This design was run with modified .lib files in place of the original ASAP7 PDK's. Gate delays, capacitances and power were changed (see the excerpt below), so these are not the results of the original ASAP7. The PDK's .lef, .gds and wire RC files are unchanged.

### config.mk
export PLATFORM = asap7
export DESIGN_NAME = ip_multi_arbiter
export DESIGN_NICKNAME = d
export VERILOG_FILES = /design/src/rtl/ip_arb_pkg.sv /design/src/rtl/ip_multi_arbiter_rr_picker.sv /design/src/rtl/ip_multi_arbiter.sv
export SDC_FILE = /design/constraint.sdc
export NUM_CORES = 1
export LEC_CHECK = 0
export BUFFER_PORTS_ARGS = -buffer_cell BUFx2_ASAP7_75t_R
export CORE_ASPECT_RATIO = 1.5
export CORE_MARGIN = 0.75
export CORE_UTILIZATION = 40
export CORNER = TC
export DETAILED_ROUTE_END_ITERATION = 7
export GPL_TIMING_DRIVEN = 0
export HOLD_SLACK_MARGIN = 12.0
export PLACE_DENSITY = 0.69
export SLEW_MARGIN = 20
export SYNTH_ARGS = -nofsm -noshare
export SYNTH_HDL_FRONTEND = slang
export SYNTH_HIERARCHICAL = 1
export SYNTH_MINIMUM_KEEP_SIZE = 0
export SYNTH_SLANG_ARGS = --single-unit
export TC_NLDM_LIB_FILES = /design/modified/asap7sc7p5t_AO_RVT_TT_nldm_211120.lib /design/modified/asap7sc7p5t_INVBUF_RVT_TT_nldm_220122.lib /design/modified/asap7sc7p5t_OA_RVT_TT_nldm_211120.lib /design/modified/asap7sc7p5t_SIMPLE_RVT_TT_nldm_211120.lib /design/modified/asap7sc7p5t_SEQ_RVT_TT_nldm_220123.lib
export TNS_END_PERCENT = 5
### constraint.sdc
# times in ps, capacitances in fF
create_clock -name clk -period 890 [get_ports clk]
set_input_delay 267 -clock clk [delete_from_list [all_inputs] [get_ports clk]]
set_output_delay 267 -clock clk [all_outputs]
set_load 10 [all_outputs]
### src/rtl/ip_arb_pkg.sv
// rtl/ip_arb_pkg.sv - shared types and constants for the multi-slave burst arbiter
package ip_arb_pkg;

    typedef enum logic [1:0] {
        IDLE       = 2'd0,
        XFER       = 2'd1,
        WAIT_CMPLT = 2'd2
    } arb_state_t;

    localparam logic [1:0] MODE_RSVD = 2'b11;

    // Index width for n channels; never narrower than one bit.
    function automatic int src_w(input int n);
        return (n > 1) ? $clog2(n) : 1;
    endfunction

endpackage

### src/rtl/ip_multi_arbiter_rr_picker.sv
// rtl/ip_multi_arbiter_rr_picker.sv - combinational round-robin picker starting at rr_ptr
module rr_picker
    import ip_arb_pkg::*;
#(
    parameter  int NUM_SLV = 4,
    localparam int SRC_W   = src_w(NUM_SLV)
) (
    input  logic [NUM_SLV-1:0] elig,
    input  logic [SRC_W-1:0]   rr_ptr,
    output logic [SRC_W-1:0]   grant,
    output logic               any
);

    logic [2*NUM_SLV-1:0] elig2;
    logic [NUM_SLV-1:0]   rot;
    int                   sum;

    // Rotate the request vector so that bit 0 is the channel at rr_ptr.
    assign elig2 = {elig, elig};
    assign rot   = NUM_SLV'(elig2 >> rr_ptr);

    // Lowest set bit of the rotated vector wins; map it back to a channel index.
    always_comb begin
        grant = '0;
        any   = 1'b0;
        sum   = 0;
        for (int i = NUM_SLV - 1; i >= 0; i--) begin
            if (rot[i]) begin
                sum = int'(rr_ptr) + i;
                any = 1'b1;
            end
        end
        if (sum >= NUM_SLV) begin
            sum = sum - NUM_SLV;
        end
        grant = SRC_W'(sum);
    end

endmodule

### src/rtl/ip_multi_arbiter.sv
// rtl/ip_multi_arbiter.sv - N-slave round-robin burst arbiter feeding the processing pipeline
module ip_multi_arbiter
    import ip_arb_pkg::*;
#(
    parameter  int NUM_SLV = 4,
    parameter  int DW      = 32,
    parameter  int CNT_W   = 8,
    localparam int SRC_W   = src_w(NUM_SLV)
) (
    input  logic                          clk,
    input  logic                          rst,
    input  logic [NUM_SLV-1:0][1:0]       slv_mode,
    input  logic [NUM_SLV-1:0]            slv_data_valid,
    input  logic [NUM_SLV-1:0][CNT_W-1:0] slv_proc_valid,
    input  logic [NUM_SLV-1:0][DW-1:0]    slv_data,
    output logic [NUM_SLV-1:0]            slv_ready,
    input  logic                          fifo_full,
    input  logic                          proc_cmplt,
    output logic [1:0]                    slvx_mode,
    output logic [CNT_W-1:0]              slvx_proc_val,
    output logic                          slvx_data_valid,
    output logic [DW-1:0]                 slvx_data,
    output logic [SRC_W-1:0]              data_source,
    output logic                          mstr0_cmplt
);

    arb_state_t         state;
    logic [SRC_W-1:0]   rr_ptr;
    logic [CNT_W-1:0]   beat_cnt;
    logic [NUM_SLV-1:0] elig;
    logic [SRC_W-1:0]   pick_idx;
    logic               pick_any;
    logic               accept;

    // A slave may only compete with a live request, a non-empty burst and a usable mode.
    always_comb begin
        elig = '0;
        for (int i = 0; i < NUM_SLV; i++) begin
            elig[i] = slv_data_valid[i] && (slv_proc_valid[i] != '0) && (slv_mode[i] != MODE_RSVD);
        end
    end

    rr_picker #(
        .NUM_SLV (NUM_SLV)
    ) u_picker (
        .elig   (elig),
        .rr_ptr (rr_ptr),
        .grant  (pick_idx),
        .any    (pick_any)
    );

    // Ready goes only to the granted slave, and drops in the same cycle the FIFO fills.
    always_comb begin
        slv_ready = '0;
        if (state == XFER && !fifo_full) begin
            slv_ready[data_source] = 1'b1;
        end
    end

    assign accept = (state == XFER) && !fifo_full && slv_data_valid[data_source];

    // Grant FSM with beat counter and registered outputs toward the processing module.
    always_ff @(posedge clk or posedge rst) begin
        if (rst) begin
            state           <= IDLE;
            rr_ptr          <= '0;
            beat_cnt        <= '0;
            data_source     <= '0;
            slvx_mode       <= '0;
            slvx_proc_val   <= '0;
            slvx_data_valid <= 1'b0;
            slvx_data       <= '0;
            mstr0_cmplt     <= 1'b0;
        end else begin
            slvx_data_valid <= 1'b0;
            mstr0_cmplt     <= 1'b0;
            case (state)
                IDLE: begin
                    if (pick_any) begin
                        data_source   <= pick_idx;
                        slvx_mode     <= slv_mode[pick_idx];
                        slvx_proc_val <= slv_proc_valid[pick_idx];
                        beat_cnt      <= slv_proc_valid[pick_idx];
                        state         <= XFER;
                    end
                end
                XFER: begin
                    if (accept) begin
                        slvx_data_valid <= 1'b1;
                        slvx_data       <= slv_data[data_source];
                        beat_cnt        <= beat_cnt - CNT_W'(1);
                        if (beat_cnt == CNT_W'(1)) begin
                            state <= WAIT_CMPLT;
                        end
                    end
                end
                WAIT_CMPLT: begin
                    if (proc_cmplt) begin
                        mstr0_cmplt <= 1'b1;
                        rr_ptr      <= (data_source == SRC_W'(NUM_SLV - 1)) ? '0 : data_source + SRC_W'(1);
                        state       <= IDLE;
                    end
                end
                default: state <= IDLE;
            endcase
        end
    end

endmodule

### asap7_excerpts/config.mk
# Some lines of asap7/config.mk
# A value set with ?= is a default, which the design's own settings replace.
export DONT_USE_CELLS          = *x1p*_ASAP7* *xp*_ASAP7*
export DONT_USE_CELLS          += SDF* ICG*
export PLACE_DENSITY ?= 0.60
export MIN_ROUTING_LAYER       ?= M2
export MIN_CLK_ROUTING_LAYER   ?= M4
export MAX_ROUTING_LAYER       ?= M7
### asap7_excerpts/tech.lef
# Some lines of asap7/lef/asap7_tech_1x_201209.lef
LAYER M1
  TYPE ROUTING ;
  DIRECTION VERTICAL ;
  PITCH 0.036 ;
  WIDTH 0.018 ;
END M1
LAYER M2
  TYPE ROUTING ;
  DIRECTION HORIZONTAL ;
  WIDTH 0.018 ;
  PITCH 0.045 0.036 ;
END M2
LAYER M3
  TYPE ROUTING ;
  DIRECTION VERTICAL ;
  PITCH 0.036 ;
  WIDTH 0.018 ;
END M3
LAYER M4
  TYPE ROUTING ;
  DIRECTION HORIZONTAL ;
  PITCH 0.048 ;
  WIDTH 0.024 ;
END M4
LAYER M5
  TYPE ROUTING ;
  DIRECTION VERTICAL ;
  PITCH 0.048 ;
  WIDTH 0.024 ;
END M5
LAYER M6
  TYPE ROUTING ;
  DIRECTION HORIZONTAL ;
  PITCH 0.064 ;
  WIDTH 0.032 ;
END M6
LAYER M7
  TYPE ROUTING ;
  DIRECTION VERTICAL ;
  PITCH 0.064 ;
  WIDTH 0.032 ;
  TYPE ROUTING ;
  DIRECTION VERTICAL ;
END M7
# Some lines of asap7/lef/asap7sc7p5t_28_R_1x_220121a.lef
SITE asap7sc7p5t
  CLASS CORE ;
  SIZE 0.054 BY 0.270 ;
END asap7sc7p5t
### asap7_excerpts/setRC.tcl
# Some lines of asap7/setRC.tcl
# kohm/um and fF/um, for estimates until the routed wires are extracted.
set_layer_rc -layer M2 -resistance 4.62311E-02 -capacitance 1.84542E-01
set_layer_rc -layer M3 -resistance 3.63251E-02 -capacitance 1.53955E-01
set_layer_rc -layer M4 -resistance 2.03083E-02 -capacitance 1.89434E-01
set_layer_rc -layer M5 -resistance 1.93005E-02 -capacitance 1.71593E-01
set_layer_rc -layer M6 -resistance 1.18619E-02 -capacitance 1.76146E-01
set_layer_rc -layer M7 -resistance 1.25311E-02 -capacitance 1.47030E-01
set_wire_rc -signal -resistance 3.23151E-02 -capacitance 1.73323E-01
set_wire_rc -clock -resistance 5.13971E-02 -capacitance 1.44549E-01
### asap7_excerpts/modified/cells.lib
/* modified .lib (not the original values) */
/* Excerpt of the modified library that the flow read. It holds, for a selection of cell families,
   the type with the most total area after synthesis of run 1. It also covers part of the worst
   setup path after synthesis of run 1. Some of that path's arcs have their delay table, with only
   the index points near the path's slews and loads. Of an arc's conditions, only those that set its
   delay on the path are kept. Further tables are examples, with their first few index points only.
   All files have the units and conditions of the first. Everything else is left out. */
/* /design/modified/asap7sc7p5t_AO_RVT_TT_nldm_211120.lib (modified) */
library (asap7sc7p5t_AO_RVT_TT_nldm_211120) {
  delay_model : table_lookup;
  capacitive_load_unit (1,ff);
  leakage_power_unit : "1pW";
  time_unit : "1ps";
  voltage_unit : "1V";
  nom_voltage : 0.7;
  lu_table_template (delay_template_7x7_x1) {
    variable_1 : input_net_transition;
    variable_2 : total_output_net_capacitance;
  }
  cell (AO21x1_ASAP7_75t_R) {
    area : 0.08748;
    leakage_power () {
      value : 100.706;
    }
    pin (Y) {
      direction : output;
      function : "(A1 * A2) + (B)";
    }
    pin (A1) {
      direction : input;
      capacitance : 0.522663;
      rise_capacitance : 0.522663;
      fall_capacitance : 0.51463;
    }
    pin (A2) {
      direction : input;
      capacitance : 0.535819;
      rise_capacitance : 0.535819;
      fall_capacitance : 0.535433;
    }
    pin (B) {
      direction : input;
      capacitance : 0.536493;
      rise_capacitance : 0.530639;
      fall_capacitance : 0.536493;
    }
  }
  cell (AOI21x1_ASAP7_75t_R) {
    area : 0.11664;
    pin (Y) {
      direction : output;
      function : "(!A1 * !B) + (!A2 * !B)";
      timing () {
        related_pin : "B";
        timing_sense : negative_unate;
        timing_type : combinational;
        when : "(A1 * !A2)";
        cell_rise (delay_template_7x7_x1) {
          index_1 ("20, 40, 80");
          index_2 ("2.88, 5.76");
          values ( \
            "34.1753, 50.49", \
            "43.626, 60.183", \
            "57.3294, 78.5123" \
          );
        }
      }
    }
    pin (A1) {
      direction : input;
      capacitance : 1.04577;
      rise_capacitance : 1.0329;
      fall_capacitance : 1.04577;
    }
    pin (A2) {
      direction : input;
      capacitance : 0.905492;
      rise_capacitance : 0.905492;
      fall_capacitance : 0.904717;
    }
    pin (B) {
      direction : input;
      capacitance : 1.06631;
      rise_capacitance : 1.06631;
      fall_capacitance : 1.06446;
    }
  }
}
/* /design/modified/asap7sc7p5t_INVBUF_RVT_TT_nldm_220122.lib (modified) */
library (asap7sc7p5t_INVBUF_RVT_TT_nldm_211120) {
  lu_table_template (delay_template_7x7_x1) {
    variable_1 : input_net_transition;
    variable_2 : total_output_net_capacitance;
  }
  cell (BUFx2_ASAP7_75t_R) {
    area : 0.0729;
    leakage_power () {
      value : 95.4982;
    }
    pin (Y) {
      direction : output;
      function : "A";
      timing () {
        related_pin : "A";
        timing_sense : positive_unate;
        timing_type : combinational;
        cell_fall (delay_template_7x7_x1) {
          index_1 ("5, 10, 20");
          index_2 ("1.44, 2.88");
          values ( \
            "25.6719, 29.9096", \
            "28.0145, 32.2823", \
            "33.1297, 37.2785" \
          );
        }
      }
    }
    pin (A) {
      direction : input;
      capacitance : 0.571679;
      rise_capacitance : 0.571679;
      fall_capacitance : 0.571626;
    }
  }
  cell (INVx1_ASAP7_75t_R) {
    area : 0.04374;
    leakage_power () {
      value : 67.5296;
    }
    pin (Y) {
      direction : output;
      function : "!A";
      timing () {
        related_pin : "A";
        timing_sense : negative_unate;
        timing_type : combinational;
        cell_rise (delay_template_7x7_x1) {
          index_1 ("5, 10, 20, 40");
          index_2 ("0.72, 1.44, 2.88, 5.76");
          values ( \
            "8.35765, 11.9079, 18.8464, 32.6405", \
            "10.5262, 14.0552, 20.9486, 34.773", \
            "14.0278, 18.475, 25.6092, 39.2736", \
            "18.9848, 25.0453, 34.1657, 48.3539" \
          );
        }
      }
    }
    pin (A) {
      direction : input;
      capacitance : 0.607529;
      rise_capacitance : 0.607529;
      fall_capacitance : 0.607254;
    }
  }
}
/* /design/modified/asap7sc7p5t_OA_RVT_TT_nldm_211120.lib (modified) */
library (asap7sc7p5t_OA_RVT_TT_nldm_211120) {
  lu_table_template (delay_template_7x7_x1) {
    variable_1 : input_net_transition;
    variable_2 : total_output_net_capacitance;
  }
  power_lut_template (power_template_7x7_x1) {
    variable_1 : input_transition_time;
    variable_2 : total_output_net_capacitance;
  }
  cell (OA211x2_ASAP7_75t_R) {
    area : 0.11664;
    leakage_power () {
      value : 129.926;
    }
    pin (Y) {
      direction : output;
      function : "(A1 * B * C) + (A2 * B * C)";
      timing () {
        related_pin : "C";
        timing_sense : positive_unate;
        timing_type : combinational;
        when : "(A1 * A2 * B)";
        cell_fall (delay_template_7x7_x1) {
          index_1 ("10, 20, 40");
          index_2 ("1.44, 2.88");
          values ( \
            "38.6479, 42.7264", \
            "42.104, 46.1781", \
            "49.774, 53.8421" \
          );
        }
      }
      internal_power () {
        related_pin : "C";
        when : "(!A1 * A2 * B)";
        rise_power (power_template_7x7_x1) {
          index_1 ("5, 10, 20");
          index_2 ("1.44, 2.88");
          values ( \
            "0.136838, 0.141333", \
            "0.135405, 0.140001", \
            "0.134384, 0.138628" \
          );
        }
      }
    }
    pin (A1) {
      direction : input;
      capacitance : 0.414878;
      rise_capacitance : 0.410655;
      fall_capacitance : 0.414878;
    }
    pin (A2) {
      direction : input;
      capacitance : 0.439372;
      rise_capacitance : 0.439153;
      fall_capacitance : 0.439372;
    }
    pin (B) {
      direction : input;
      capacitance : 0.33474;
      rise_capacitance : 0.33474;
      fall_capacitance : 0.329417;
    }
    pin (C) {
      direction : input;
      capacitance : 0.343786;
      rise_capacitance : 0.343786;
      fall_capacitance : 0.336478;
    }
  }
}
/* /design/modified/asap7sc7p5t_SIMPLE_RVT_TT_nldm_211120.lib (modified) */
library (asap7sc7p5t_SIMPLE_RVT_TT_nldm_211120) {
  lu_table_template (delay_template_7x7_x1) {
    variable_1 : input_net_transition;
    variable_2 : total_output_net_capacitance;
  }
  power_lut_template (power_template_7x7_x1) {
    variable_1 : input_transition_time;
    variable_2 : total_output_net_capacitance;
  }
  cell (AND3x1_ASAP7_75t_R) {
    area : 0.08748;
    leakage_power () {
      value : 73.5548;
    }
    pin (Y) {
      direction : output;
      function : "(A * B * C)";
      timing () {
        related_pin : "A";
        timing_sense : positive_unate;
        timing_type : combinational;
        cell_rise (delay_template_7x7_x1) {
          index_1 ("5, 10, 20");
          index_2 ("0.72, 1.44");
          values ( \
            "20.37, 23.8876", \
            "21.5751, 25.1367", \
            "24.2405, 27.6998" \
          );
        }
      }
    }
    pin (A) {
      direction : input;
      capacitance : 0.513087;
      rise_capacitance : 0.512519;
      fall_capacitance : 0.513087;
    }
    pin (B) {
      direction : input;
      capacitance : 0.481123;
      rise_capacitance : 0.481123;
      fall_capacitance : 0.470758;
    }
    pin (C) {
      direction : input;
      capacitance : 0.480492;
      rise_capacitance : 0.480492;
      fall_capacitance : 0.469171;
    }
  }
  cell (NAND2x1_ASAP7_75t_R) {
    area : 0.08748;
    leakage_power () {
      value : 91.2355;
    }
    pin (Y) {
      direction : output;
      function : "(!A) + (!B)";
      timing () {
        related_pin : "A";
        timing_sense : negative_unate;
        timing_type : combinational;
        cell_fall (delay_template_7x7_x1) {
          index_1 ("20, 40, 80");
          index_2 ("0.72, 1.44, 2.88");
          values ( \
            "11.8067, 14.5864, 19.5223", \
            "14.6769, 18.1031, 23.8729", \
            "18.0766, 22.7693, 30.1534" \
          );
        }
      }
      internal_power () {
        related_pin : "B";
        rise_power (power_template_7x7_x1) {
          index_1 ("5, 10, 20");
          index_2 ("0.72, 1.44, 2.88");
          values ( \
            "0.100825, 0.104836, 0.108085", \
            "0.0968588, 0.100001, 0.103636", \
            "0.0929349, 0.0953259, 0.0989477" \
          );
        }
      }
    }
    pin (A) {
      direction : input;
      capacitance : 0.792146;
      rise_capacitance : 0.792146;
      fall_capacitance : 0.763177;
    }
    pin (B) {
      direction : input;
      capacitance : 0.792265;
      rise_capacitance : 0.791074;
      fall_capacitance : 0.792265;
    }
  }
  cell (NOR2x1_ASAP7_75t_R) {
    area : 0.08748;
    leakage_power () {
      value : 85.3453;
    }
    pin (Y) {
      direction : output;
      function : "(!A * !B)";
      timing () {
        related_pin : "A";
        timing_sense : negative_unate;
        timing_type : combinational;
        cell_rise (delay_template_7x7_x1) {
          index_1 ("5, 10");
          index_2 ("0.72, 1.44, 2.88");
          values ( \
            "11.2054, 14.5927, 21.2658", \
            "13.0207, 16.4348, 23.1426" \
          );
        }
      }
    }
    pin (A) {
      direction : input;
      capacitance : 0.791074;
      rise_capacitance : 0.761357;
      fall_capacitance : 0.791074;
    }
    pin (B) {
      direction : input;
      capacitance : 0.803572;
      rise_capacitance : 0.803572;
      fall_capacitance : 0.801621;
    }
  }
  cell (OR3x1_ASAP7_75t_R) {
    area : 0.08748;
    leakage_power () {
      value : 100.762;
    }
    pin (Y) {
      direction : output;
      function : "(A) + (B) + (C)";
    }
    pin (A) {
      direction : input;
      capacitance : 0.485037;
      rise_capacitance : 0.485037;
      fall_capacitance : 0.483318;
    }
    pin (B) {
      direction : input;
      capacitance : 0.453511;
      rise_capacitance : 0.444229;
      fall_capacitance : 0.453511;
    }
    pin (C) {
      direction : input;
      capacitance : 0.453745;
      rise_capacitance : 0.443598;
      fall_capacitance : 0.453745;
    }
  }
  cell (OR5x1_ASAP7_75t_R) {
    area : 0.11664;
    pin (Y) {
      direction : output;
      function : "(A) + (B) + (C) + (D) + (E)";
      timing () {
        related_pin : "E";
        timing_sense : positive_unate;
        timing_type : combinational;
        cell_fall (delay_template_7x7_x1) {
          index_1 ("10, 20");
          index_2 ("0.72, 1.44");
          values ( \
            "44.6689, 49.009", \
            "46.4782, 50.8233" \
          );
        }
      }
    }
    pin (A) {
      direction : input;
      capacitance : 0.423662;
      rise_capacitance : 0.423662;
      fall_capacitance : 0.422544;
    }
    pin (B) {
      direction : input;
      capacitance : 0.385127;
      rise_capacitance : 0.375688;
      fall_capacitance : 0.385127;
    }
    pin (C) {
      direction : input;
      capacitance : 0.383765;
      rise_capacitance : 0.374055;
      fall_capacitance : 0.383765;
    }
    pin (D) {
      direction : input;
      capacitance : 0.384282;
      rise_capacitance : 0.374774;
      fall_capacitance : 0.384282;
    }
    pin (E) {
      direction : input;
      capacitance : 0.414874;
      rise_capacitance : 0.404677;
      fall_capacitance : 0.414874;
    }
  }
  cell (TIEHIx1_ASAP7_75t_R) {
    area : 0.04374;
    leakage_power () {
      value : 1.20126;
    }
    pin (H) {
      direction : output;
      function : "1";
    }
  }
  cell (XOR2x2_ASAP7_75t_R) {
    area : 0.16038;
    leakage_power () {
      value : 251.26;
    }
    pin (Y) {
      direction : output;
      function : "(A * !B) + (!A * B)";
      timing () {
        related_pin : "A";
        timing_sense : positive_unate;
        timing_type : combinational;
        when : "!B";
        cell_rise (delay_template_7x7_x1) {
          index_1 ("5, 10, 20");
          index_2 ("1.44, 2.88");
          values ( \
            "29.7885, 34.8405", \
            "31.3485, 36.397", \
            "34.241, 39.266" \
          );
        }
      }
    }
    pin (A) {
      direction : input;
      capacitance : 0.893212;
      rise_capacitance : 0.813973;
      fall_capacitance : 0.893212;
    }
    pin (B) {
      direction : input;
      capacitance : 0.94287;
      rise_capacitance : 0.94287;
      fall_capacitance : 0.935407;
    }
  }
}
/* /design/modified/asap7sc7p5t_SEQ_RVT_TT_nldm_220123.lib (modified) */
library (asap7sc7p5t_SEQ_RVT_TT_nldm_220123) {
  lu_table_template (delay_template_7x7) {
    variable_1 : input_net_transition;
    variable_2 : total_output_net_capacitance;
  }
  power_lut_template (passive_power_template_7x1) {
    variable_1 : input_transition_time;
  }
  cell (DFFASRHQNx1_ASAP7_75t_R) {
    area : 0.37908;
    leakage_power () {
      value : 294.326;
    }
    pin (QN) {
      direction : output;
      function : "IQN";
      timing () {
        related_pin : "CLK";
        timing_sense : non_unate;
        timing_type : rising_edge;
        cell_rise (delay_template_7x7) {
          index_1 ("5, 10, 20");
          index_2 ("0.72, 1.44, 2.88");
          values ( \
            "64.6204, 71.1555, 81.902", \
            "66.7935, 73.3265, 84.0803", \
            "71.0213, 77.5761, 88.3183" \
          );
        }
      }
    }
    pin (CLK) {
      direction : input;
      capacitance : 0.541592;
      rise_capacitance : 0.541592;
      fall_capacitance : 0.539482;
      internal_power () {
        when : "(!D * !RESETN * !SETN * !QN)";
        rise_power (passive_power_template_7x1) {
          index_1 ("5, 10, 20");
          values ( \
            "0.18691, 0.184876, 0.18146" \
          );
        }
      }
    }
    pin (D) {
      direction : input;
      capacitance : 0.657164;
      rise_capacitance : 0.657164;
      fall_capacitance : 0.653743;
    }
    pin (RESETN) {
      direction : input;
      capacitance : 0.865554;
      rise_capacitance : 0.865554;
      fall_capacitance : 0.862669;
    }
    pin (SETN) {
      direction : input;
      capacitance : 1.26296;
      rise_capacitance : 1.26037;
      fall_capacitance : 1.26296;
    }
    ff (IQN,IQNN) {
      clear : "!SETN";
      clocked_on : "CLK";
      next_state : "!D";
      preset : "!RESETN";
    }
  }
}
(results with the modified .lib)
After elaboration in Yosys (flattened, before gate mapping)
Cells that the tools add are included.
- output and inout bits: 50
- logic and storage cells: 88
- bits of input ports: 176
- register bits after elaboration: 58
- reductions and logical operators: 23
- muxes and demuxes: 33
- $add $sub $neg: 6
- shift-type cells: 1
- magnitude comparators: 4
- equality and inequality tests: 12
- operator list (operator ; number):
    32-bit 2-to-1 mux ; 5
    32-bit binary-select mux with 2-bit select ; 1
    32-bit by 4-bit >= comparator with 1-bit output (second input constant) ; 1
    8-bit nonzero test ; 4
    8-bit 2-to-1 mux ; 3
    8-bit binary-select mux with 2-bit select ; 1
    8-bit case mux with 2 select lines ; 1
    2-bit 2-to-1 mux ; 7
    2-bit inequality test (second input constant) ; 7
    1-bit logical AND ; 11
    1-bit 2-to-1 mux ; 10
    8-bit by 1-bit equality test with 1-bit output (second input constant) ; 1
    8-bit by 2-bit right shift with 4-bit output ; 1
    8-bit by 1-bit subtractor with 8-bit output (second input constant) ; 1
    2-bit by 2-bit adder with 3-bit output (second input constant) ; 2
    2-bit by 3-bit < comparator with 1-bit output (second input constant) ; 2
    2-bit case mux with 3 select lines ; 1
    2-bit AND reduction ; 3
    2-bit binary-select mux with 2-bit select ; 1
    2-bit equality test (second input constant) ; 2
    4-bit 2-to-1 mux ; 1
    4-bit AND reduction ; 1
    2-bit by 1-bit adder with 3-bit output (second input constant) ; 1
    3-bit AND reduction ; 1
    other kinds (10) ; 10

Logic depth before layout (Yosys ltp)
Gate-level depths: netlist of run 1.
- depth after elaboration: 14
- depth in mapped cells: 14
- mapped depth without buffers: 12

Hierarchy
The synthesis of run 1 kept the hierarchy.
- modules (own cells, without submodules) (module ; area each (µm²) ; sequential area each (µm²) ; instances ; cells each):
    ip_multi_arbiter ; 66.704 ; 21.987 ; 1 ; 591
    rr_picker ; 1.254 ; 0.000 ; 1 ; 14

Least setup slack after synthesis of run 1
Ideal clock, no wire load.
- kind: in2reg
- start: in slv_proc_valid[23] (netlist name)
- end: reg slvx_mode[0]
- path slack: 146.8 ps
- stages on the path: 14
- data required time: 854.1 ps
- arrival: 707.3 ps
- buffers on the path: 3
- path through: OR4x1 > OR5x1 > OA211x2 > BUFx2 > INVx1 > OAI21x1 > AO32x1 > AOI21x1 > BUFx2 > BUFx2 > NAND2x1 > OA211x2 > OR3x1 > OAI21x1
- longest elaborated chain between the ends: 12
- ends and longest elaborated chain (item ; RTL line ; RTL):
    from (decl) ; ip_multi_arbiter.sv:14 ; input logic [NUM_SLV-1:0][CNT_W-1:0] slv_proc_valid,
    8-bit nonzero test (*) ; ip_multi_arbiter.sv:39 ; elig[i] = slv_data_valid[i] && (slv_proc_valid[i] != '0) && (slv_mode[i] != MODE_RSVD);
    1-bit logical AND (*) (2 in a row) ; ip_multi_arbiter.sv:39 ;
    named net elig[2] ; ip_multi_arbiter.sv:30 ; logic [NUM_SLV-1:0] elig;
    8-bit by 2-bit right shift with 4-bit output (*) ; ip_multi_arbiter_rr_picker.sv:20 ; assign rot = NUM_SLV'(elig2 >> rr_ptr);
    32-bit 2-to-1 mux (3 in a row) ; ip_multi_arbiter_rr_picker.sv:28 ; if (rot[i]) begin
    32-bit 2-to-1 mux (*) ; ip_multi_arbiter_rr_picker.sv:28 ;
    32-bit by 4-bit >= comparator with 1-bit output / 2-bit by 1-bit subtractor with 2-bit output (equally long branches) ; ip_multi_arbiter_rr_picker.sv:33, ip_multi_arbiter_rr_picker.sv:34 ;
    2-bit 2-to-1 mux (*) ; ip_multi_arbiter_rr_picker.sv:33 ; if (sum >= NUM_SLV) begin
    named net pick_idx[0] ; ip_multi_arbiter.sv:31 ; logic [SRC_W-1:0] pick_idx;
    2-bit binary-select mux with 2-bit select (*) ; ip_multi_arbiter.sv:81 ; slvx_mode <= slv_mode[pick_idx];
    2-bit 2-to-1 mux (not written as such) (*) ; ip_multi_arbiter.sv:81 ;
    to (signal assigned) ; ip_multi_arbiter.sv:81 ;
    to (decl) ; ip_multi_arbiter.sv:19 ; output logic [1:0] slvx_mode,
The timed path passes the listed nets; every way through them passes the cells marked *. The select of a mux whose other input is x is not followed.
A chain may end at the register's enable or synchronous reset.

Worst setup path in the final report of run 1
- start: reg data_source[0]
- end: out slv_ready[3]
- longest elaborated chain between the ends: 5
- ends and longest elaborated chain (item ; RTL line ; RTL):
    from (decl) ; ip_multi_arbiter.sv:23 ; output logic [SRC_W-1:0] data_source,
    from (signal assigned) ; ip_multi_arbiter.sv:80 ; data_source <= pick_idx;
    2-bit by 3-bit < comparator with 1-bit output (not written as such) / 2-bit by 1-bit >= comparator with 1-bit output (equally long branches) ; ip_multi_arbiter.sv:56 ; slv_ready[data_source] = 1'b1;
    1-bit logical AND (not written as such) ; ip_multi_arbiter.sv:56 ;
    1-bit 2-to-1 mux (not written as such) ; ip_multi_arbiter.sv:56 ;
    1-bit demux with 2-bit select (*) ; ip_multi_arbiter.sv:56 ;
    4-bit 2-to-1 mux (*) ; ip_multi_arbiter.sv:55 ; if (state == XFER && !fifo_full) begin
    to (decl) ; ip_multi_arbiter.sv:16 ; output logic [NUM_SLV-1:0] slv_ready,
Every way passes the cells marked *; elsewhere a longest branch is shown, timed or not.

Cells and area after synthesis of run 1, for the excerpt's cell types
- cells by type (cell ; number ; area (µm²)):
    DFFASRHQNx1 ; 58 ; 21.987
    OA211x2 ; 88 ; 10.264
    NAND2x1 ; 92 ; 8.048
    INVx1 ; 152 ; 6.648
    OR3x1 ; 41 ; 3.587
    BUFx2 ; 35 ; 2.552
    AO21x1 ; 15 ; 1.312
    AND3x1 ; 10 ; 0.875
    NOR2x1 ; 7 ; 0.612
    OR5x1 ; 5 ; 0.583
    AOI21x1 ; 3 ; 0.350
    XOR2x2 ; 1 ; 0.160
    TIEHIx1 ; 1 ; 0.044
    other types (18) ; 97 ; 10.935
    all cells ; 605 ; 67.957

Worst setup path after synthesis of run 1, arc by arc
Ideal clock, no wire load.
- kind: in2reg
- arrival at the input port: 267.0 ps
- arcs (cell ; timing arc ; transitions ; slew at the input (ps) ; load (fF) ; cell delay (ps) ; output arrival (ps)):
    OR4x1 ; D->Y ; fall->fall ; 0.0 ; 0.41 ; 32.6 ; 299.6
    OR5x1 ; E->Y ; fall->fall ; 11.4 ; 0.34 ; 42.6 ; 342.2
    OA211x2 ; C->Y ; fall->fall ; 12.8 ; 0.57 ; 37.1 ; 379.3
    BUFx2 ; A->Y ; fall->fall ; 12.6 ; 1.44 ; 29.4 ; 408.7
    INVx1 ; A->Y ; fall->rise ; 13.5 ; 1.98 ; 18.2 ; 426.9
    OAI21x1 ; A1->Y ; rise->fall ; 25.1 ; 0.42 ; 10.0 ; 436.9
    AO32x1 ; B1->Y ; fall->fall ; 14.7 ; 1.06 ; 47.2 ; 484.1
    AOI21x1 ; B->Y ; fall->rise ; 20.8 ; 3.27 ; 36.8 ; 520.9
    BUFx2 ; A->Y ; rise->rise ; 52.6 ; 4.65 ; 51.6 ; 572.5
    BUFx2 ; A->Y ; rise->rise ; 35.0 ; 5.64 ; 49.3 ; 621.8
    NAND2x1 ; A->Y ; rise->fall ; 40.0 ; 0.33 ; 12.8 ; 634.6
    OA211x2 ; B->Y ; fall->fall ; 10.7 ; 0.45 ; 34.3 ; 668.9
    OR3x1 ; C->Y ; fall->fall ; 12.2 ; 1.06 ; 30.0 ; 698.9
    OAI21x1 ; B->Y ; fall->rise ; 14.0 ; 0.66 ; 8.4 ; 707.3
- arrival: 707.3 ps
- data required time: 854.1 ps
- path slack: 146.8 ps

(results with the modified .lib)
==> results.md, run 1 <==
* Total grt overflow at 0
* Reg power frac at 0.210
* Top FF cell, synth: DFFASRHQNx1
* Reg2Reg Setup Slack at 432 ps
* Critical path arrival at 452 ps
* Critical R2R Launch: rr_ptr[1]
* GR Layer Usage M3 at 0.233
* CTS tree: done
* Int Power at 225 uW
* Area Growth Syn to Fin at 35.9%
* Least-Margin Pin Slew at 90.2 ps
* CTS buffer count at 9
* #FFs+latches synth at 58
* Row count at 58
* Detail-routed via count per cell at 6.21
* Wire per inst at 1.84 um
* GR M2 Demand/Resource at 0.220
* Seq/Total Area, Yosys at 0.324
* Die area at 212 um^2
* XOR/XNOR Fraction of Synth Area at 0.00236
* Max_slew headroom at 0.718
* Finished Layout Cells at 1021
* Final nets at 1076
* Final HPWL DP at 1570 um
* Asr flop ratio synth at 1.00
* Top-area cell type share of the netlist area at 0.324
* Final min period at 719 ps
* Post-synthesis compound-gate area fraction at 0.285
* Startpoint Class: flip-flop
* Root Driver: BUFx4
* N_diodes at 0
* First-pass GRT wire length at 2970 um
* Hold Crit Class: flip-flop to flip-flop
* Synth Area per Inst at 0.112 um^2
* R2R depth at 10
* Routability Congestion at 0.575
* Final hold vios at 0
* Largest family of logic cells by synthesized area: compound AO/OA/AOI/OAI gates
* TNS Setup at 0 ps
* Sw Ratio at 0.590
* Syn. warnings at 33
* Largest fanout on the critical path at 10
* Clock network fraction of total power at 0.088
* Synthesized cell area at 68.0 um^2
* Post-route ant nets at 0
* Share of layout cells above drive strength 1 at 0.440
* Max rail drop VDD at 2310 uV
* Crit end category: primary output
* Vias at 6337
* CTS Hold Buffers Added at 0
* Fmax at 1390 MHz
* Kind of critical path: flip-flop to primary output
* Post-synth top cells: 152 x INVx1, 92 x NAND2x1, 88 x OA211x2
* Post-synthesis cell count at 605
* Vias in the first global route at 6251
* Die Width at 12.1 um
* # fillers at 973
* Period utilisation layout at 0.807
* WL final at 1880 um
* Hold path cells at 1
* Final setup vio count at 0
* Die Y at 17.5 um
* Number of max-cap violations at 0
* GR peak layer: M3
* Hold Path End: slvx_data[0]
* Io pins at 226
* Pin count of the biggest net entering global routing at 28
* Dpl cells at 1005
* R2R Path End: beat_cnt[6]
* PostCTS Resize Cnt at 0
* Synthesized-area fraction occupied by adder cells at 0
* Clk sinks at 58
* Post-CTS Setup Bufs at 0
* Core area at 166 um^2
* Top-count cell post-synth: INVx1
* Drt pass-1 iters at 3
* Run status: finished, final reports clean
* Cell Pwr Density at 5930 mW/mm^2
* Worst Path Required at 623 ps
* Netlist cell types at 31
* Count of pins over their slew limit at 0
* Reg clk slew, reported paths at 29 ps
* Setup Skew at 5.20 ps
* Area contributors post-synth: DFFASRHQNx1 32%, OA211x2 15%, NAND2x1 12%, INVx1 9.8%, OAI21x1 7.0%
* Port-buffer cells at 225
* Total Power at 548 uW
* # DRC at 0
* Simple-Gate Fraction of Synth Area at 0.238
* Total Routing Usage GR at 0.108
* Initial Utilization at 0.410
* Max clock buf depth at 2
* Hold wc startpoint: slvx_data[0]
* Initial DRC Count at 157
* P_sw at 323 uW
* Most area-hungry cell type in the Yosys netlist: DFFASRHQNx1
* Htree depth at 3
* Logic pwr share at 0.702
* Worst-skew pair later-pin latency at 91 ps
* Leakage at 57.0 nW
* M4 Use GR at 0.0340
* RSZ-0062 raised after global routing: no
## metrics by stage
step           instance area [um^2]  setup WS, ps   util  hold WS (ps)
2_1_floorplan                  70.5           147      -          65.9
3_3_place_gp                   90.2          85.7  0.544          67.3
3_5_place_dp                   90.9          85.1  0.548          67.7
4_1_cts                        92.4           170  0.557          66.1
5_1_grt                        92.4           155  0.557          66.7
6_report                       92.4           171  0.557          65.4
## power by group through the flow
stage | registers [mW] | logic [mW] | clock network, mW
final | 0.115 | 0.385 | 0.0481
after global routing | 0.118 | 0.403 | 0.0517
after CTS | 0.115 | 0.386 | 0.0486
after detailed placement | 0.117 | 0.386 | 0
after global placement | 0.117 | 0.384 | 0
after floorplan | 0.114 | 0.314 | 0
## sequential cells by signal (all words and copies together), names as in the netlist
| name | cells |
|---|---|
| mstr0_cmplt | 1 |
| slvx_data | 32 |
| slvx_data_valid | 1 |
| rr_ptr | 2 |
| slvx_mode | 2 |
| state | 2 |
| beat_cnt | 8 |
| data_source | 2 |
| slvx_proc_val | 8 |
## layout make-up
cell class	count	area (um^2)	share of cell area
Tie cell	58	2.54	0.0275
Multi-Input combinational cell	350	35.7	0.387
Tap cell	116	3.38	0.0366
Sequential cell	58	22.0	0.238
Inverter	155	6.85	0.0742
Timing Repair Buffer	227	17.0	0.185
Clock buffer	13	1.25	0.0136
Buffer	41	3.37	0.0365
Clock inverter	3	0.219	0.00237
## cell families (layout without fill, tap and decap cells)
family / count (synthesis) / after routing
buffers and inverters: 196 / 439
and+or+nand+nor: 180 / 180
AOI/OAI and AO/OA: 169 / 169
DFF: 58 / 58
other: 1 / 58
xor gates and xnor gates: 1 / 1
## worst max-delay path, cell delays in order, from the launching register on
cell,delay [ps]
DFFASRHQNx1,94
BUFx4f,49
BUFx2,53
BUFx2,57
OR4x1,40
INVx1,11
BUFx2,52
## how the worst max path moves through the flow
stage	from	end	slack [ps]
global route	data_source[0]	slv_ready[3]	155
detailed placement	slv_proc_valid[23]	slvx_mode[0]	85
finish	data_source[0]	slv_ready[3]	171
floorplan	slv_proc_valid[23]	slvx_mode[0]	147
CTS	data_source[0]	slv_ready[3]	170
global placement	slv_proc_valid[23]	slvx_mode[0]	86
## cell usage in the layout, fill, tap and decap left out, drive strengths merged, types with 9 or more instances in the layout
cell type  instances
OR3               41
AND3              10
OAI21             41
AO21              15
BUF              281
TIEHI             58
AND2               9
OA211             88
DFFASRHQN         58
NAND2             93
INV              158
## routing by layer
metal	up-vias	routed length, um
M1	2521	-
M2	3284	630
M3	407	950
M4	121	196
M5	2	103
M6	2	0
M7	-	0
No activity file was read; power rests on OpenSTA's default activity.
==> run 2, diff against run 1 <==
--- a/config.mk
+++ b/config.mk
@@ -13,7 +13,7 @@
 export DETAILED_ROUTE_END_ITERATION = 7
 export GPL_TIMING_DRIVEN = 0
 export HOLD_SLACK_MARGIN = 12.0
-export PLACE_DENSITY = 0.69
+export PLACE_DENSITY = 0.71
 export SLEW_MARGIN = 20
 export SYNTH_ARGS = -nofsm -noshare
 export SYNTH_HDL_FRONTEND = slang
==> constraint.sdc (replaced) <==
# times in ps, capacitances in fF
create_clock -name clk -period 605 [get_ports clk]
set_input_delay 181.5 -clock clk [delete_from_list [all_inputs] [get_ports clk]]
set_output_delay 181.5 -clock clk [all_outputs]
set_load 10 [all_outputs]
(results with the modified .lib)
==> run 2 against run 1 <==
Critical path depth increased by 9. Non-clock buffer count shrank 1. Combinational power up 47%. Clock skew increased by 0.66 ps. Via count increased by 0.16%. Worst setup slack worse by 160 ps.
==> results.md, run 2 (synthesis gave the netlist of run 1 again) <==
* Area Growth Syn to Fin at 36.1% (about the same)
* Hold wc startpoint: slvx_data[2]
* N_diodes at 0 (unchanged)
* Post-CTS Setup Bufs at 0 (unchanged)
* Count of pins over their slew limit at 0 (unchanged)
* Vias in the first global route at 6279 (+0.45%)
* Io pins at 226 (unchanged)
* Largest register by flop count: slvx_data
* Critical R2R Launch: rr_ptr[1]
* Final min period at 590 ps
* Reg power frac at 0.210 (about the same)
* Largest registers: slvx_data (32), beat_cnt (8), slvx_proc_val (8)
* Leakage at 57.4 nW (+0.68%)
* Total Routing Usage GR at 0.109 (+0.000728)
* Run status: finished, final reports clean
* Sw Ratio at 0.592 (+0.00219)
* Reg clk slew, reported paths at 32 ps (+2 ps)
* Commonest cells after routing, fill and taps aside: 255 x BUFx2, 150 x INVx1, 92 x NAND2x1
* Cell Pwr Density at 8740 mW/mm^2 (+47%)
* CP startpoint: slv_proc_valid[23]
* Total grt overflow at 0 (unchanged)
* Drt pass-1 iters at 4 (+1)
* Reg2Reg Setup Slack at 163 ps (-269 ps)
* Post-route ant nets at 0 (unchanged)
* Die Y at 17.5 um (unchanged)
* Die Width at 12.1 um (unchanged)
* Final nets at 1075 (-0.093%)
* RSZ-0062 raised after global routing: no
* Initial Utilization at 0.410 (unchanged)
* Row count at 58 (unchanged)
* TNS Setup at 0 ps (unchanged)
* Largest fanout on the critical path at 10 (unchanged)
* Clk sinks at 58 (unchanged)
* # DRC at 0 (unchanged)
* Clock network fraction of total power at 0.091 (+0.003)
* Worst Path Required at 670 ps (+47 ps)
* Max FFs per register at 32 (unchanged)
* Critical Path Max Stage Delay at 57 ps (-37 ps)
* Max_slew headroom at 0.718 (about the same)
* Detail-routed via count per cell at 6.22 (+0.26%)
* Least-Margin Pin Slew at 90.1 ps (-0.0972 ps)
* Fmax at 1700 MHz
* Period utilisation layout at 0.975
* First-pass GRT wire length at 2970 um (about the same)
* CTS tree: done
* WL final at 1900 um (+0.74%)
* Final setup vio count at 0 (unchanged)
* Startpoint Class: input port
* Port-buffer cells at 225 (unchanged)
* Core area at 166 um^2 (unchanged)
* # fillers at 1023 (+5.1%)
* CTS buffer count at 9 (unchanged)
* Max rail drop VDD at 3670 uV (+59%)
* Number of max-cap violations at 0 (unchanged)
* Logic pwr share at 0.699 (-0.003)
* Most used cell, CP: OA211x2
* Pin count of the biggest net entering global routing at 23 (-18%)
* Worst-skew pair later-pin latency at 93 ps (+2 ps)
* Die area at 212 um^2 (unchanged)
* Placement Setup Slack at -81.5 ps (-167 ps)
* P_sw at 478 uW (+48%)
* Commonest non-fill, non-tap cell in the layout: BUFx2
* Share of layout cells above drive strength 1 at 0.440 (+0.000486)
* Final hold vios at 0 (unchanged)
* Wire per inst at 1.86 um (+0.84%)
* Critical-path top delay cell: BUFx3
* Finished Core Util at 0.558 (about the same)
* Kind of critical path: input port to flip-flop
* Vias at 6347 (+0.16%)
* Max clock buf depth at 2 (unchanged)
* Worst Slack Setup Final at 15.1 ps (-156 ps)
* Int Power at 330 uW (+47%)
* Cell Chain, Critical Path: BUFx2, OR4x1, OR5x1, OA211x2, BUFx6f, INVx3, OAI21x1, AO32x1, AOI21x1, BUFx3, NAND2x1, OA211x2, OA21x2, AO21x1, AOI22x1
* Final HPWL DP at 1580 um (+0.77%)
* Setup Skew at 5.86 ps (+0.662 ps)
* Crit end category: flip-flop
* Initial DRC Count at 91 (-42%)
* Root Driver: BUFx4
* Critical path arrival at 655 ps (+204 ps)
* Htree depth at 3 (unchanged)
* Routability Congestion at 0.584 (+1.6%)
* Hold Crit Class: flip-flop to flip-flop
## run 2: cell count changes in the layout (fill, tap and decap cells not counted), sizes merged
cell	delta
BUF	-3
INV	+2
## run 2: layout make-up
cell class	count	area (um^2)	share of cell area
multi-input cells	350	35.7	0.386
flip-flops and latches	58	22.0	0.238
repair buffers	227	17.0	0.184
inverters	155	6.88	0.0744
plain buffers	40	3.43	0.0371
well taps	116	3.38	0.0366
tie cells	58	2.54	0.0274
clock buffers	11	1.11	0.0120
clock inverters	5	0.423	0.00457
## run 2: metal layers
layer  global-route usage  vias up  routed length, um
M7                      0        -                  0
M6                      0        0                  0
M2                  0.219     3266                610
M5                 0.0427        0                116
M3                  0.232      447                928
M1                      -     2519                  -
M4                 0.0353      115                241
## run 2: worst paths after layout
check,to,cells after the start
worst max-delay path,beat_cnt[6],15
worst min-delay path,slvx_data[2],1
worst max register to register,beat_cnt[6],10
worst min register to register,slvx_data[2],1
max in group asynchronous,slvx_data[1],3
min in group asynchronous,slvx_mode[0],2
## run 2: power groups by stage
stage               Clock [mW]  Combinational [mW]  Sequential [mW]
finish                  0.0733               0.565            0.170
CTS                     0.0744               0.568            0.170
floorplan                    0               0.462            0.168
global route            0.0781               0.591            0.173
detailed placement           0               0.567            0.173
global placement             0               0.564            0.172
## run 2: stage by stage
stage | instances | power [mW] | cell area [um^2] | hold slack [ps]
finish | 1020 | 0.808 | 92.5 | 65.3
global route | 1020 | 0.843 | 92.5 | 67.0
CTS | 1020 | 0.812 | 92.5 | 65.8
detailed placement | 1005 | 0.740 | 91.0 | 67.9
global placement | 1003 | 0.737 | 90.4 | 67.2
floorplan | 662 | 0.629 | 70.6 | 65.9
## run 2: repair_timing
item / 4_1_cts / 5_1_grt
hold buffers: 0 / 0
pin swaps: 0 / 0
setup endpoints to repair: 3 / 1
resized for setup: 0 / 1
## run 2: critical path, delay by kind of cell
kind	cells	cell delay, ps
compound gates	8	265
buf+inv	4	118
simple gates	3	88
==> run 3, diff against run 2 <==
--- a/config.mk
+++ b/config.mk
@@ -5,9 +5,9 @@
 export SDC_FILE = /design/constraint.sdc
 export NUM_CORES = 1
 export LEC_CHECK = 0
-export BUFFER_PORTS_ARGS = -buffer_cell BUFx2_ASAP7_75t_R
+export BUFFER_PORTS_ARGS = -buffer_cell BUFx4_ASAP7_75t_R
 export CORE_ASPECT_RATIO = 1.5
-export CORE_MARGIN = 0.75
+export CORE_MARGIN = 2
 export CORE_UTILIZATION = 40
 export CORNER = TC
 export DETAILED_ROUTE_END_ITERATION = 7
(results with the modified .lib)
==> run 3 against run 2 <==
Critical path depth is 10 lower. Final cell count is 0.20% higher. Global-route usage is 1.7 points lower. Maximum frequency hardly changed. Register-to-register slack worse by 13 ps. Die area is 38% higher. Sequential power hardly changed. Combinational power is 6.2% higher.
==> results.md, run 3 (synthesis gave the netlist of run 1 again) <==
* Cell Chain, Critical Path: BUFx4f, BUFx2, OR4x1, INVx1, BUFx4
* Run status: finished, final reports clean
* Area Growth Syn to Fin at 46.0%
* Number of max-cap violations at 0 (unchanged)
* R2R depth at 10 (unchanged)
* Drt pass-1 iters at 4 (unchanged)
* Max clock buf depth at 2 (unchanged)
* Detail-routed via count per cell at 6.51 (+4.6%)
* CTS Hold Buffers Added at 0 (unchanged)
* Critical-path top delay cell: DFFASRHQNx1
* Commonest non-fill, non-tap cell in the layout: BUFx4
* GR M2 Demand/Resource at 0.177 (-0.0429)
* Vias at 6651 (+4.8%)
* Routed wl M4 at 296 um (+23%)
* Reg2Reg Setup Slack at 150 ps (-13 ps)
* Count of pins over their slew limit at 0 (unchanged)
* Pin count of the biggest net entering global routing at 28 (+22%)
* Core area at 166 um^2 (unchanged)
* DR WL M3 at 1110 um (+19%)
* R2R Path End: beat_cnt[6]
* Wire per inst at 2.28 um (+23%)
* Max FFs per register at 32 (unchanged)
* Dpl cells at 1005 (unchanged)
* Die Y at 20.0 um (+14%)
* Crit end category: primary output
* Leakage at 65.6 nW (+14%)
* Reg clk slew, reported paths at 31 ps (about the same)
* Finished Layout Cells at 1022 (+0.20%)
* Period utilisation layout at 0.975 (about the same)
* Io pins at 226 (unchanged)
* Design area at 99.2 um^2 (+7.3%)
* Worst Path Required at 424 ps (-247 ps)
* CTS buffer count at 9 (unchanged)
* Commonest cells after routing, fill and taps aside: 234 x BUFx4, 150 x INVx1, 92 x NAND2x1
* Final HPWL DP at 1970 um (+25%)
* N_diodes at 0 (unchanged)
* Htree depth at 3 (unchanged)
* Initial DRC Count at 166 (+82%)
* Die Width at 14.6 um (+21%)
* TNS Setup at 0 ps (unchanged)
* CP startpoint: data_source[0]
* # fillers at 966 (-5.6%)
* Final min period at 590 ps (+0.125 ps)
* Startpoint Class: flip-flop
* Root Driver: BUFx4
* M4 Use GR at 0.0398 (+0.00443)
* Int Power at 359 uW (+8.7%)
* Initial Utilization at 0.410 (unchanged)
* Wl on M2 at 749 um (+23%)
* CTS tree: done
* Final setup vio count at 0 (unchanged)
* Largest registers: slvx_data (32), beat_cnt (8), slvx_proc_val (8)
* Critical Path Max Stage Delay at 88 ps (+31 ps)
* Least-Margin Pin Slew at 94.1 ps (+3.97 ps)
* Vias in the first global route at 6285 (+0.096%)
* Max rail drop VDD at 3830 uV (+4.4%)
* Worst-skew pair later-pin latency at 92 ps (about the same)
* P_sw at 481 uW (+0.59%)
* Total grt overflow at 0 (unchanged)
* Cell Pwr Density at 8470 mW/mm^2 (-3.2%)
* Port-buffer cells at 225 (unchanged)
* Final nets at 1078 (+0.28%)
* Worst path top cell family by delay: buffers and inverters
* Kind of critical path: flip-flop to primary output
* Sw Ratio at 0.573 (-0.0188)
* Placed Area at 97.6 um^2 (+7.3%)
* GR Layer Usage M3 at 0.185 (-0.0472)
* Largest register by flop count: slvx_data
* Worst setup path endpoint: slv_ready[3]
* Post-route ant nets at 0 (unchanged)
* Routability Congestion at 0.569 (-2.5%)
* Die area at 292 um^2 (+38%)
* Max_slew headroom at 0.706 (-0.0124)
* Clk sinks at 58 (unchanged)
* Clock network fraction of total power at 0.083 (-0.008)
* Fmax at 1690 MHz (about the same)
* Hold path cells at 1 (unchanged)
* Reg power frac at 0.203 (-0.007)
* Row count at 58 (unchanged)
* Share of layout cells above drive strength 1 at 0.442 (+0.00124)
* WL final at 2330 um (+23%)
* GR peak layer: M3
* Logic pwr share at 0.714 (+0.015)
* Final hold vios at 0 (unchanged)
* Hold Crit Class: flip-flop to flip-flop
* Critical path arrival at 409 ps (-247 ps)
* CP bufs+invs at 4 (unchanged)
* Largest fanout on the critical path at 19 (+9)
* Critical R2R Launch: rr_ptr[1]
* First-pass GRT wire length at 3420 um (+15%)
* Total Routing Usage GR at 0.0914 (-0.0172)
* Levels on crit path at 5 (-10)
* Total Power at 840 uW (+3.9%)
* RSZ-0062 raised after global routing: no
* Setup Skew at 5.51 ps (-0.348 ps)
* # DRC at 0 (unchanged)
==> run 3: cell types whose count changed in the layout (fill, tap and decap cells not counted), sizes merged <==
cell and delta:
INV -2, BUF +4
==> run 3: layout make-up <==
cell class / instances / area, um^2 / share of cell area
clock inverters: 3 / 0.233 / 0.00235
well taps: 116 / 3.38 / 0.0341
plain buffers: 39 / 3.32 / 0.0335
tie cells: 58 / 2.54 / 0.0256
inverters: 155 / 6.88 / 0.0694
repair buffers: 231 / 23.9 / 0.241
clock buffers: 12 / 1.18 / 0.0119
multi-input cells: 350 / 35.7 / 0.360
flip-flops and latches: 58 / 22.0 / 0.222
==> run 3: timing repair <==
| item | in CTS | in global routing |
|---|---|---|
| pin swaps | 0 | 1 |
| gates resized for setup | 0 | 2 |
| setup endpoints to repair | 3 | 4 |
| setup buffers | 1 | 2 |
| cloned | 0 | 1 |
==> run 3: power groups by stage <==
| stage | logic, mW | registers, mW | clock network [mW] |
|---|---|---|---|
| 2_1_floorplan | 0.462 | 0.168 | 0 |
| 3_3_place_gp | 0.593 | 0.172 | 0 |
| 3_5_place_dp | 0.600 | 0.173 | 0 |
| 4_1_cts | 0.602 | 0.170 | 0.0710 |
| 5_1_grt | 0.625 | 0.174 | 0.0744 |
| 6_report | 0.600 | 0.170 | 0.0699 |
==> run 3: worst min path at each step <==
stage / start / end / slack (ps)
floorplan: slvx_data[2] / slvx_data[2] / 66
global placement: slvx_data[19] / slvx_data[19] / 67
detailed placement: slvx_data[9] / slvx_data[9] / 68
CTS: slvx_data[0] / slvx_data[0] / 66
global route: slvx_data[9] / slvx_data[9] / 67
finish: slvx_data[5] / slvx_data[5] / 66
==> run 3: per-layer routing <==
layer | share of wire | vias to the layer above
M4 | 0.13 | 139
M7 | 0 | -
M1 | - | 2524
M5 | 0.076 | 2
M3 | 0.48 | 548
M2 | 0.32 | 3438
M6 | 0 | 0
==> run 3: metrics by stage <==
| step | hold WS (ps) | util | setup slack [ps] |
|---|---|---|---|
| floorplan | 65.9 | - | -24.6 |
| global placement | 67.3 | 0.585 | -90.8 |
| detailed placement | 68.0 | 0.589 | -91.9 |
| CTS | 66.3 | 0.598 | 1.51 |
| global route | 66.7 | 0.599 | 1.47 |
| finish | 66.0 | 0.599 | 14.9 |
